### src/rtl/carry_normalizer.sv
// Carry-propagation stage for the FFT big-number multiplier: resolves raw
// convolution coefficients LSD-first into decimal digits plus overflow/error flags.
module carry_normalizer #(
    parameter int N_COEF = 8,
    parameter int COEF_W = 32,
    parameter int DIG_W  = 32
) (
    input  logic                       clk,
    input  logic                       rst_n,
    input  logic                       in_valid,
    output logic                       in_ready,
    input  logic [N_COEF*COEF_W-1:0]   in_coef,
    output logic                       out_valid,
    input  logic                       out_ready,
    output logic [N_COEF*DIG_W-1:0]    out_digit,
    output logic                       out_ovf,
    output logic                       out_err
);

    localparam int IDX_W = $clog2(N_COEF);
    localparam logic [IDX_W-1:0] LAST_IDX = IDX_W'(N_COEF - 1);
    localparam logic signed [COEF_W:0] TEN = (COEF_W+1)'(10);

    localparam logic [1:0] IDLE = 2'd0;
    localparam logic [1:0] RUN  = 2'd1;
    localparam logic [1:0] DONE = 2'd2;

    typedef struct packed {
        logic signed [COEF_W:0] q;
        logic signed [COEF_W:0] r;
    } divmod_t;

    // Negative partial sums resolve to digit 0 with no carry; the error flag covers them.
    function automatic divmod_t divmod10(input logic signed [COEF_W:0] s);
        divmod_t res;
        if (s < 0) begin
            res.q = '0;
            res.r = '0;
        end else begin
            res.q = s / TEN;
            res.r = s % TEN;
        end
        return res;
    endfunction

    logic [1:0]               state;
    logic [IDX_W-1:0]         idx;
    logic signed [COEF_W:0]   carry;
    logic                     err_acc;
    logic                     ovf_r;
    logic                     err_r;
    logic signed [COEF_W-1:0] coef_r [N_COEF];
    logic [DIG_W-1:0]         work   [N_COEF];
    logic [DIG_W-1:0]         dig_r  [N_COEF];

    logic                     accept;
    logic                     in_neg;
    logic signed [COEF_W:0]   sum;
    divmod_t                  dm;
    logic [DIG_W-1:0]         new_digit;

    assign in_ready  = (state == IDLE);
    assign out_valid = (state == DONE);
    assign out_ovf   = ovf_r;
    assign out_err   = err_r;
    assign accept    = in_valid & in_ready;

    always_comb begin
        in_neg = 1'b0;
        for (int k = 0; k < N_COEF; k++) begin
            in_neg = in_neg | in_coef[(N_COEF-1-k)*COEF_W + COEF_W-1];
        end
    end

    always_comb begin
        sum       = {coef_r[idx][COEF_W-1], coef_r[idx]} + carry;
        dm        = divmod10(sum);
        new_digit = DIG_W'(dm.r);
    end

    always_comb begin
        out_digit = '0;
        for (int k = 0; k < N_COEF; k++) begin
            out_digit[(N_COEF-1-k)*DIG_W +: DIG_W] = dig_r[k];
        end
    end

    // Control and visible outputs: cleared by reset.
    always_ff @(posedge clk or negedge rst_n) begin
        if (!rst_n) begin
            state   <= IDLE;
            idx     <= '0;
            carry   <= '0;
            err_acc <= 1'b0;
            ovf_r   <= 1'b0;
            err_r   <= 1'b0;
            for (int k = 0; k < N_COEF; k++) dig_r[k] <= '0;
        end else begin
            case (state)
                IDLE: begin
                    if (accept) begin
                        idx     <= LAST_IDX;
                        carry   <= '0;
                        err_acc <= in_neg;
                        state   <= RUN;
                    end
                end
                RUN: begin
                    carry <= dm.q;
                    if (idx == '0) begin
                        ovf_r    <= (dm.q != 0);
                        err_r    <= err_acc;
                        dig_r[0] <= new_digit;
                        for (int k = 1; k < N_COEF; k++) dig_r[k] <= work[k];
                        state    <= DONE;
                    end else begin
                        idx <= idx - 1'b1;
                    end
                end
                DONE: begin
                    if (out_ready) state <= IDLE;
                end
                default: state <= IDLE;
            endcase
        end
    end

    // Working data: no reset needed, qualified by the FSM.
    always_ff @(posedge clk) begin
        if (accept) begin
            for (int k = 0; k < N_COEF; k++) begin
                coef_r[k] <= in_coef[(N_COEF-1-k)*COEF_W +: COEF_W];
            end
        end
        if (state == RUN) work[idx] <= new_digit;
    end

endmodule

### config.mk
export PLATFORM = asap7
export DESIGN_NAME = carry_normalizer
export DESIGN_NICKNAME = d
export VERILOG_FILES = /design/src/rtl/carry_normalizer.sv
export SDC_FILE = /design/constraint.sdc
export NUM_CORES = 1
export LEC_CHECK = 0
export BUFFER_PORTS_ARGS = -buffer_cell BUFx4_ASAP7_75t_R
export CAP_MARGIN = 20
export CORE_ASPECT_RATIO = 1.25
export CORE_UTILIZATION = 52
export CORNER = WC
export CTS_CLUSTER_SIZE = 16
export DETAILED_ROUTE_END_ITERATION = 10
export HOLD_SLACK_MARGIN = 8.0
export PLACE_DENSITY_LB_ADDON = 0.08
export SETUP_SLACK_MARGIN = 15.0
export SYNTH_ARGS = -nofsm -noshare
export SYNTH_HDL_FRONTEND = slang
export SYNTH_SLANG_ARGS = --single-unit
### constraint.sdc
# times in ps, capacitances in fF
create_clock -name clk -period 7110 [get_ports clk]
set_input_delay 711 -clock clk [delete_from_list [all_inputs] [get_ports clk]]
set_output_delay 711 -clock clk [all_outputs]
set_load 2 [all_outputs]
# Yosys cells after proc, flatten, opt, wreduce, memory -nomap -nowiden
# Memory sizes are Yosys's and may differ from the RTL's. A register that Yosys moved wholly into a read port is not among the register bits.
# Index checks and enable logic that the tools add are counted.
# word_totals
ff_bits,73
ramBits,512
in_bits,260
output_inout_bits,260
mem_count,2
# classes
add_sub_neg,2
div_mod_pow,2
n_lt_le_gt_ge,1
eq_ne,6
muxes,14
bitwise_logic,8
reduce_logical,16
# mem_list
name,words,width,read_ports,rd_clocked_by_memory_dff,write_ports,line,source
coef_r,8,32,1,0,8,52,logic signed [COEF_W-1:0] coef_r [N_COEF];
work,8,32,7,7,1,53,logic [DIG_W-1:0] work [N_COEF];
# op_table
cell,n
$mux 66,1
$pmux 33 s2,1
$add 33x33->33,1
$div 33x5->33 const B,1
$lt 33x1->1 const B,1
$mod 33x5->33 const B,1
$mux 33,1
$reduce_bool 33->1,1
$logic_not 1->1,7
$or 1x1->1,7
$mux 2,3
$mux 3,2
$pmux 2 s3,1
$pmux 3 s2,1
$reduce_and 2->1,3
$reduce_and 3->1,2
$mux 1,4
$ne 2x1->1 const B,2
$ne 2x2->1 const B,2
$logic_not 3->1,1
$sub 3x1->3 const B,1
$eq 2x1->1 const B,1
$eq 2x2->1 const B,1
$logic_not 2->1,1
other kinds (2),2

# Logic depth before layout (Yosys ltp)
# Gate-level depths: netlist (run 1).
# depth
depth_word,7
mapped_depth,64

# Worst setup path after synthesis (run 1)
# Ideal clock, no wire load.
# synth_path
kind,reg-to-reg
startpoint,reg idx[2]
endpoint,reg dig_r (netlist bit out_digit[225])
setup_time_ps,36.1
t_arrival_ps,3167.3
required_time_ps,7073.9
setup_slack_ps,3906.6
path_stages_with_launch,60
cell_sequence,DFFASRHQNx1 > AND2x2 > BUFx3 > OA211x2 > AOI21x1 > AND2x2 > NOR2x1 > FAx1 > INVx1 > OAI22x1 > AO31x2 > OA31x2 > XNOR2x2 > OR4x1 > OR5x1 > OR5x1 > OR5x1 > OA21x2 > [24 not listed] > OA211x2 > AO22x2 > OR4x1 > AO22x1 > AO221x1 > AO21x2 > AND2x2 > AOI211x1 > AOI211x1 > OR3x1 > AND3x1 > OR4x1 > AO21x2 > OA33x2 > AOI22x1 > BUFx2 > AND4x1 > AO221x1
# synth_between
elab_chain_cells,4
word_cells_on_any_way,7
cone_classes,add/sub: 1; div: 1; order compare: 1; mux: 1; reduce/logical: 2; memory: 1
# synth_lines
item,line,source
from (decl),47,logic [IDX_W-1:0] idx;
from (signal assigned),117,idx <= idx - 1'b1;
$mem_v2 8x32,-,
$add 33x33->33,76,"sum = {coef_r[idx][COEF_W-1], coef_r[idx]} + carry;"
$mod 33x5->33 / $lt 33x1->1 (equally long branches),"41, 36",
$mux 66,36,if (s < 0) begin
to (decl),54,logic [DIG_W-1:0] dig_r [N_COEF];
# Parallel ways exist; a longest one is shown, timed or not.
# A chain may end at the register's enable or synchronous reset.

# Worst setup path in the final report (run 1)
# layout_path
startpoint,reg idx[0]
endpoint,mem work[2][1]
# layout_between
elab_chain_cells,4
word_cells_on_any_way,5
cone_classes,add/sub: 1; div: 1; order compare: 1; mux: 1; memory: 1
# layout_lines
item,line
$mem_v2 8x32,-
$add 33x33->33,76
$mod 33x5->33 / $lt 33x1->1 (equally long branches),"41, 36"
$mux 66,36
to (decl),53
# Parallel ways exist; a longest one is shown, timed or not.

==> flow_metrics.py, run 1 <==
metrics = {
    "status": {
        "status": "complete, no violations",
    },
    "cells_and_area": {
        "antenna_cells": 0,
        "final_nets": 3591,
        "syn_to_final_growth_pct": 8.494,
        "fillCellCount": 3866,
        "drive_gt1_share_pct": 29.02,
    },
    "min_path": {
        "min_path_type": "flop to flop",
    },
    "sta": {
        "hold_viol": 0,
        "tightest_slew_ps": 266.4,
        "drv_slew": 0,
        "period_needed_ps": 3826,
        "post-route-period-util_pct": 53.81,
        "max-slew-margin-rel_pct": 16.74,
        "setup_tns_ps": 0,
        "clock_skew_ps": 17.53,
        "setup_viol": 0,
        "timing.fmax_mhz": 261.4,
        "rsz0062_at_grt": "false",
    },
    "floorplanning": {
        "floorplan.initialDensity_pct": 52.39,
        "die_h_um": 32.15,
        "rows": 111,
        "die_w_um": 26.12,
        "dieArea_um2": 839.6,
        "io_pins": 520,
        "core-area_um2": 721.8,
    },
    "detailed_routing": {
        "ant_nets": 0,
        "drt-initial-drc-count": 730,
        "first_pass_iters": 6,
        "num_vias": 28470,
        "wl_per_cell_um": 2.591,
        "wirelength_um": 9225,
        "via_per_inst": 7.995,
        "drcViolationCount": 0,
    },
    "clock_tree": {
        "cts_resized": 0,
        "clockBufferDepth": 3,
        "clk_pin_slew_ps": 21,
        "insertion_delay_ps": 142,
        "htree_levels": 1,
        "cts_root_buffer": "BUFx8",
        "cts_setup_buffers": 0,
        "clkSinkCount": 353,
        "cts_hold_buf": 0,
        "cts_inserted_buffers": 26,
        "cts_tree": "built",
    },
    "logic_synthesis": {
        "ys_warn_count": 1,
        "synth-main-ff-cell": "DFFHQNx1",
        "synthTopCellsByArea": "DFFHQNx1 22%, AO21x1 8.0%, NAND2x1 7.7%, NOR2x1 7.1%, DFFASRHQNx1 6.9%",
        "yosys.area.top_type": "DFFHQNx1",
        "ys_async_sr_fraction_pct": 19.55,
        "synth.avg_cell_area_um2": 0.1231,
        "seq_area_frac_synth_pct": 28.82,
        "ys_types": 56,
        "synth_cells": 3071,
        "syn_area_um2": 378.1,
        "synth_top_area_share_pct": 21.90,
        "synth-seq-cells": 353,
    },
    "place": {
        "dp_hpwl_um": 7230,
        "io_buffer_count": 295,
        "gp_congestion": 0.5967,
    },
    "setup_path": {
        "worst-setup-path-type": "flop to flop",
        "cp_slowest_stage_delay_ps": 166,
        "required_ps": 7241,
        "arrival_ps": 3956,
        "cp-start-kind": "flop",
        "slowest_stage": "DFFASRHQNx1",
        "critPathCaptureType": "flop",
        "crit_fanout": 50,
    },
    "global_routing": {
        "grt_pass1_wl_um": 13850,
        "grt_overflow": 0,
        "grt_pass1_vias": 25860,
        "grt_max_degree": 97,
        "track_usage_pct": 12.64,
    },
    "run": {
        "maxCapViolCount": 0,
    },
}
## metrics by stage
stage | instances | utilization, % | worst slack [ps] | area (um2) | hold slack, ps
after floorplan | 3362 | - | 3907 | 390.8 | 85.24
after global placement | 3523 | 55.50 | 3412 | 400.6 | 96.18
after detailed placement | 3523 | 55.50 | 3358 | 400.6 | 95.99
after CTS | 3560 | 56.77 | 3341 | 409.8 | 85.83
after global routing | 3561 | 56.84 | 3184 | 410.2 | 91.92
final | 3561 | 56.84 | 3284 | 410.2 | 90.42
## path summary, 6_finish.rpt
path / startpoint / end / slack (ps) / cells after the start
setup reg to reg: idx[0]$_DFFE_PN0P_ / work[2][1]$_DFFE_PP_ / 3284 / 53
max in group asynchronous: rst_n / carry[3]$_DFFE_PN0P_ / 6316 / 2
hold / removal: work[4][0]$_DFFE_PP_ / out_digit[96]$_DFFE_PN0P_ / 90 / 2
min in group asynchronous: rst_n / out_digit[65]$_DFFE_PN0P_ / 591 / 1
hold reg to reg: work[4][0]$_DFFE_PP_ / out_digit[96]$_DFFE_PN0P_ / 90 / 2
setup / recovery: idx[0]$_DFFE_PN0P_ / work[2][1]$_DFFE_PP_ / 3284 / 53
## worst max-delay path: cells and delay by family, from the launching register on
kind,cells,cell delay (ps)
compound gates,25,1676
xor+xnor,1,66
buf+inv,3,385
flops,1,166
simple gates,24,1456
## final cells by class
class,count,area (um2),share of cell area (%)
clock buffer,35,8.806,2.147
timing repair buffer,317,32.46,7.911
inverter,135,6.022,1.468
tap,222,6.474,1.578
tie,293,12.82,3.124
multi-input combinational,2204,234.3,57.11
clock inverter,2,0.4082,0.09951
sequential,353,109.0,26.56
## sequential cells by signal, summed over array words and instances, names as in the netlist
| name | count |
|---|---|
| state | 2 |
| work | 28 |
| err_acc | 1 |
| carry | 29 |
| coef_r | 256 |
| out_digit | 32 |
| out_ovf | 1 |
| out_err | 1 |
| idx | 3 |
## cells in the final DEF (no fill, tap or decap), types with 42 or more instances in the layout
cell type and count:
AO21x1 347, NAND2x1 333, NOR2x1 309, BUFx4 295, DFFHQNx1 284, TIELOx1 224, AND2x2 143, INVx1 131
OA21x2 130, OR3x1 97, AND3x1 81, DFFASRHQNx1 69, TIEHIx1 69, OAI21x1 64, XNOR2x2 64, OA211x2 52
AO33x2 51, AND4x1 49, AOI21x1 46, OR2x2 46, OR4x1 42
## synthesized netlist by cell type (35+ instances only)
cell type    instances
INVx1              131
AND2x2             143
NAND2x1            333
AND3x1              82
AO33x2              51
AO21x1             347
OR2x2               46
XNOR2x2             64
DFFHQNx1           284
AOI21x1             46
OR3x1               97
DFFASRHQNx1         69
OAI21x1             64
NOR2x1             309
AO221x1             35
BUFx2              339
OA21x2             130
AND4x1              49
OR4x1               42
OA211x2             52
## cells by family after synthesis
family | count (synthesis) | synth area share [%]
xor+xnor | 85 | 3.617
compound gates | 926 | 29.09
simple gates | 1174 | 28.58
fa+ha+maj | 19 | 0.6786
other cells | 2 | 0.02314
flops | 353 | 28.82
buf+inv | 512 | 9.200
## per-layer routing
layer  share of wire (%)  up-vias  GRT usage [%]  wire length, um
M2                    38    15490          30.64             3546
M4                    12      256          3.874             1092
M6                     0        0              0                0
M7                     0        -              0                0
M1                     -    10860              -                -
M5                   2.6        2          2.076              243
M3                    47     1864          25.12             4341
Power of run 1 is not shown: default switching activity piles up to over one toggle a cycle in this logic, so the estimate is an artifact.
==> run 2: changes to the inputs <==
Settings changed: ABC_AREA set to 1, CORE_UTILIZATION 52 to 51.
Clock period 7110 ps to 3070 ps, I/O delays scaled along.
==> run 2 against run 1 <==
  * The flow now finishes with violations (negative setup slack)
  * Clock skew increased by 3.6 ps
  * Fmax increased by 0.34%
  * Non-clock buffer count increased by 967
  * Critical path type unchanged
  * Largest cell class unchanged
==> flow_metrics.py, run 2 <==
metrics = {
    "global_routing": {
        "grt_pass1_vias": 31240,
        "track_usage_pct": 13.38,
        "grt_overflow": 0,
        "grt_max_degree": 97,
        "grt_pass1_wl_um": 15760,
    },
    "cells_and_area": {
        "top_register": "coef_r",
        "final_nets": 5002,
        "layout_common_cells": "786 x BUFx2, 620 x NOR2x1, 419 x INVx1",
        "seq_area_um2": 109.0,
        "syn_to_final_growth_pct": 27.52,
        "antenna_cells": 0,
        "drive_gt1_share_pct": 34.65,
        "fillCellCount": 4407,
        "final_common_cell": "BUFx2",
        "final_util_pct": 65.64,
        "largest_register_ffs": 256,
        "multi_input_area_um2": 245.5,
    },
    "status": {
        "violations": "negative setup slack",
        "status": "finished, violations left",
    },
    "logic_synthesis": {
        "syn_area_um2": 405.7,
        "seq_area_frac_synth_pct": 26.86,
        "ys_warn_count": 1,
        "synth.avg_cell_area_um2": 0.1147,
        "synth_cells": 3537,
        "ys_async_sr_fraction_pct": 19.55,
        "synthTopCellsByArea": "DFFHQNx1 20%, NOR2x1 14%, OAI21x1 8.6%, AOI21x1 8.5%, AO21x1 6.9%",
        "synth-seq-cells": 353,
        "synth-main-ff-cell": "DFFHQNx1",
        "synthTopCellsByCount": "646 x NOR2x1, 435 x INVx1, 334 x BUFx2, 320 x AO21x1, 305 x NAND2x1",
        "yosys.area.top_type": "DFFHQNx1",
        "synth_top_area_share_pct": 20.41,
        "ys_types": 52,
        "synthMostInstantiatedCell": "NOR2x1",
    },
    "sta": {
        "rsz0062_at_grt": "true",
        "post-route-period-util_pct": 124.2,
        "timing.fmax_mhz": 262.3,
        "period_needed_ps": 3812,
        "drv_slew": 0,
        "clock_skew_ps": 21.10,
        "hold_viol": 0,
        "setup_tns_ps": -21521,
        "max-slew-margin-rel_pct": 15.28,
        "timing.final.ws_setup_ps": -742.5,
        "tightest_slew_ps": 271.1,
        "setup_viol": 33,
    },
    "detailed_routing": {
        "wirelength_um": 10290,
        "via_per_inst": 6.467,
        "ant_nets": 0,
        "m3_length_um": 5106,
        "num_vias": 32600,
        "drcViolationCount": 0,
        "drt-initial-drc-count": 577,
        "first_pass_iters": 4,
        "drt-m2-wl_um": 3737,
        "wl_m4_um": 1109,
        "wl_per_cell_um": 2.040,
    },
    "setup_path": {
        "slowest_stage": "DFFASRHQNx1",
        "worst_r2r_endpoint": "work[7][1]$_DFFE_PP_",
        "r2r_start": "idx[0]$_DFFE_PN0P_",
        "r2r_setup_slack_ps": -742,
        "crit_start": "idx[0]$_DFFE_PN0P_",
        "cp-start-kind": "flop",
        "cpMostUsedCell": "AOI21x1",
        "crit_fanout": 8,
        "cp-endpoint": "work[7][1]$_DFFE_PP_",
        "ff2ff_path_depth": 112,
        "required_ps": 3191,
        "worst-setup-path-type": "flop to flop",
        "cp_slowest_stage_delay_ps": 100,
        "critPathCaptureType": "flop",
        "arrival_ps": 3933,
    },
    "floorplanning": {
        "die_h_um": 33.53,
        "io_pins": 520,
        "dieArea_um2": 912.9,
        "core-area_um2": 788.1,
        "die_w_um": 27.23,
        "rows": 116,
        "floorplan.initialDensity_pct": 51.47,
    },
    "place": {
        "io_buffer_count": 295,
        "dp_hpwl_um": 8585,
        "gp_congestion": 0.6251,
    },
    "clock_tree": {
        "cts_inserted_buffers": 26,
        "cts_root_buffer": "BUFx8",
        "htree_levels": 1,
        "clkSinkCount": 353,
        "insertion_delay_ps": 149,
        "clk_pin_slew_ps": 23,
        "clockBufferDepth": 3,
        "cts_tree": "built",
    },
    "min_path": {
        "min_path_type": "flop to flop",
        "hold_depth": 1,
    },
    "run": {
        "maxCapViolCount": 0,
    },
}
-- run 2: cell count changes after synthesis, sizes merged, moves of 40 or more --
cell and change:
AND4 -49, AO33 -51, NOR2 +343, AND2 -96, XOR2 +68, NAND3 +47, OR4 -40, INV +322
AOI21 +250, XNOR2 -61, OA21 -100, OA211 -43, OR3 -95, OAI21 +234
-- run 2: layout make-up --
| cell class | count | area share, % |
|---|---|---|
| well taps | 291 | 1.640 |
| inverters | 457 | 4.036 |
| clock buffers | 33 | 1.626 |
| repair buffers | 1284 | 21.48 |
| clock inverters | 4 | 0.1973 |
| repair inverters | 1 | 0.01691 |
| flip-flops and latches | 353 | 21.07 |
| multi-input cells | 2325 | 47.46 |
| tie cells | 293 | 2.477 |
-- run 2: how the worst min path moves through the flow --
stage,startpoint,to,slack (ps)
floorplan,out_ovf$_DFFE_PN0P_,out_ovf$_DFFE_PN0P_,80
global placement,out_ovf$_DFFE_PN0P_,out_ovf$_DFFE_PN0P_,84
detailed placement,out_ovf$_DFFE_PN0P_,out_ovf$_DFFE_PN0P_,87
finish,out_ovf$_DFFE_PN0P_,out_ovf$_DFFE_PN0P_,86
global route,out_ovf$_DFFE_PN0P_,out_ovf$_DFFE_PN0P_,88
CTS,out_ovf$_DFFE_PN0P_,out_ovf$_DFFE_PN0P_,86
-- run 2: routing by layer --
metal	vias up	global-route usage [%]	part of all wire, %
M7	-	0	0
M1	13170	-	-
M6	0	0	0
M5	0	2.511	3.2
M3	1823	28.10	50
M2	17260	30.64	36
M4	348	3.644	11
-- run 2: metrics by stage --
step,setup WS [ps],hold slack (ps),std cells,area (um2)
finish,-742.5,85.64,5041,517.3
detailed placement,-809.8,86.54,4916,494.6
global placement,-701.6,84.17,4916,494.6
floorplan,-913.6,80.43,3828,419.6
CTS,-718.6,86.48,5003,512.0
global route,-912.0,88.45,5041,517.3
-- run 2: kinds of logic after synthesis --
kind of cell | synth area share, %
AOI/OAI and AO/OA | 27.75
xor gates and xnor gates | 3.641
adders and majority gates | 0.05032
buffers and inverters | 13.54
DFF | 26.86
other | 0.02156
and+or+nand+nor | 28.13
-- run 2: worst max-delay path: cells and delay by family, from the launching register on --
family	cells	cell delay, ps
compound gates	42	1339
buf+inv	25	799
xor+xnor	8	428
flops	1	100
simple gates	37	1081
-- run 2: timing repair --
item | in CTS | in global routing
setup buffers | 48 | 36
gates resized for setup | 71 | 49
pin swaps | 98 | 56
cloned | 2 | 2
setup endpoints to repair | 33 | 34
hold buffers | 0 | 0
Power of run 2 is left out for the same reason.
==> run 3: changes to the inputs <==
Settings changed: ABC_AREA 1 to not set.
==> run 3 against run 2 <==
  * The flow still finishes with violations (negative setup slack)
  * Clock skew fell by 3.2 ps
  * Wire length fell by 6.3%
  * Count of clock-buffer cells in the layout rose by 2
  * Critical endpoint is now out_digit[225]$_DFFE_PN0P_
==> flow_metrics.py, run 3 (synthesis results as in run 1) <==
metrics = {
    "detailed_routing": {
        "ant_nets": 0,
        "num_vias": 30460,
        "drcViolationCount": 0,
        "wirelength_um": 9642,
        "via_per_inst": 7.530,
        "first_pass_iters": 4,
        "drt-initial-drc-count": 711,
        "wl_per_cell_um": 2.384,
    },
    "place": {
        "dp.cells": 3964,
        "pre_cts_ws_ps": -55.40,
        "dp_hpwl_um": 7739,
        "io_buffer_count": 295,
        "post_dp_cell_area_um2": 436.4,
        "gp_congestion": 0.6130,
    },
    "sta": {
        "drv_slew": 0,
        "timing.final.ws_setup_ps": -40.52,
        "post-route-period-util_pct": 101.3,
        "tightest_slew_ps": 283.6,
        "period_needed_ps": 3111,
        "rsz0062_at_grt": "true",
        "setup_viol": 26,
        "hold_viol": 0,
        "max-slew-margin-rel_pct": 11.39,
        "timing.fmax_mhz": 321.5,
        "timing.hold.ws_ps": 86.88,
        "clock_skew_ps": 17.94,
    },
    "cells_and_area": {
        "drive_gt1_share_pct": 38.84,
        "largest_register_ffs": 256,
        "final_nets": 4073,
        "final_cells": 4045,
        "layout_common_cells": "380 x BUFx2, 342 x AO21x1, 325 x NAND2x1",
        "antenna_cells": 0,
        "multi_input_area_um2": 236.1,
        "top_register": "coef_r",
        "fillCellCount": 3998,
        "seq_area_um2": 109.0,
        "syn_to_final_growth_pct": 19.40,
        "post-route-cell-area_um2": 451.5,
        "final_common_cell": "BUFx2",
    },
    "setup_path": {
        "cpMostUsedCell": "AO221x1",
        "ff2ff_path_depth": 61,
        "arrival_ps": 3216,
        "r2r_setup_slack_ps": -41,
        "critPathBufInv": 7,
        "crit_family": "compound AO/OA/AOI/OAI gates",
        "crit_fanout": 8,
        "r2r_start": "idx[0]$_DFFE_PN0P_",
        "critPathCaptureType": "flop",
        "cp_slowest_stage_delay_ps": 106,
        "cp-start-kind": "flop",
        "required_ps": 3175,
        "worst_r2r_endpoint": "out_digit[225]$_DFFE_PN0P_",
        "worst-setup-path-type": "flop to flop",
        "slowest_stage": "DFFASRHQNx1",
    },
    "status": {
        "status": "finished, violations left",
        "violations": "negative setup slack",
    },
    "clock_tree": {
        "cts_root_buffer": "BUFx8",
        "clockBufferDepth": 3,
        "insertion_delay_ps": 143,
        "htree_levels": 1,
        "cts_inserted_buffers": 26,
        "cts_tree": "built",
        "cts_hold_buf": 0,
        "clkSinkCount": 353,
        "clk_pin_slew_ps": 21,
    },
    "min_path": {
        "hold_depth": 2,
        "hp-start": "work[4][3]$_DFFE_PP_",
        "min_path_type": "flop to flop",
        "hold_end": "out_digit[99]$_DFFE_PN0P_",
    },
    "global_routing": {
        "grt_pass1_wl_um": 14620,
        "grt_pass1_vias": 28180,
        "grt_overflow": 0,
        "grt_max_degree": 93,
        "track_usage_pct": 13.03,
    },
    "floorplanning": {
        "die_w_um": 26.35,
        "die_h_um": 32.44,
        "io_pins": 520,
        "floorplan.initialDensity_pct": 51.46,
        "dieArea_um2": 855.0,
        "rows": 112,
        "core-area_um2": 734.8,
    },
    "run": {
        "maxCapViolCount": 0,
    },
}
## run 3: changes by cell type in the layout (fill, tap and decap cells not counted), sizes merged, moves of 61 or more
cell   previous run  this run
AOI21           296        46
XNOR2             6        67
OR3               4        99
XOR2             86        18
BUF            1317       833
INV             460       136
OA21             30       130
OAI21           298        64
NOR2            653       310
AND2             48       144
## run 3: through the flow
| stage | TNS [ps] | utilization [%] |
|---|---|---|
| 2_1_floorplan | -312.7 | - |
| 3_3_place_gp | -144.4 | 59.38 |
| 3_5_place_dp | -1052 | 59.38 |
| 4_1_cts | -11.47 | 61.16 |
| 5_1_grt | -2193 | 61.44 |
| 6_report | -642.2 | 61.44 |
## run 3: per-layer routing
layer  wire, um  part of all wire [%]  up-vias  global-route usage (%)
M7            0                     0        -                       0
M6            0                     0        0                       0
M5          305                   3.2        2                   2.380
M4         1064                    11      293                   3.623
M3         4647                    48     2047                   26.97
M2         3623                    38    16290                   30.28
M1            -                     -    11830                       -
## run 3: repair_timing
item / in CTS / in global routing
pin swaps: 61 / 59
gates resized for setup: 43 / 27
cloned: 5 / 1
setup buffers: 25 / 13
setup endpoints to repair: 27 / 27
## run 3: worst max path at each step
stage | start | endpoint | slack, ps | cells after the start
2_1_floorplan | idx[2]$_DFFE_PN0P_ | out_digit[225]$_DFFE_PN0P_ | -34 | 60
3_3_place_gp | idx[0]$_DFFE_PN0P_ | out_digit[227]$_DFFE_PN0P_ | -17 | 61
3_5_place_dp | idx[0]$_DFFE_PN0P_ | out_digit[227]$_DFFE_PN0P_ | -55 | 61
4_1_cts | idx[0]$_DFFE_PN0P_ | out_digit[225]$_DFFE_PN0P_ | -9 | 60
5_1_grt | idx[0]$_DFFE_PN0P_ | out_digit[225]$_DFFE_PN0P_ | -98 | 62
6_report | idx[0]$_DFFE_PN0P_ | out_digit[225]$_DFFE_PN0P_ | -41 | 61
## run 3: layout make-up
class                   count  share of cell area [%]
flip-flops and latches    353                   24.14
inverters                 135                   1.337
clock buffers              35                   1.954
well taps                 224                   1.447
multi-input cells        2205                   52.30
tie cells                 293                   2.839
clock inverters             2                  0.1001
repair buffers            798                   15.88
## run 3: worst min-delay path: cells and delay by family (launching register included)
kind,cells,cell delay [ps]
flip-flops,1,78
AO/OA/AOI/OAI,1,24
AND/OR/NAND/NOR,1,16
Power of run 3 is left out for the same reason.
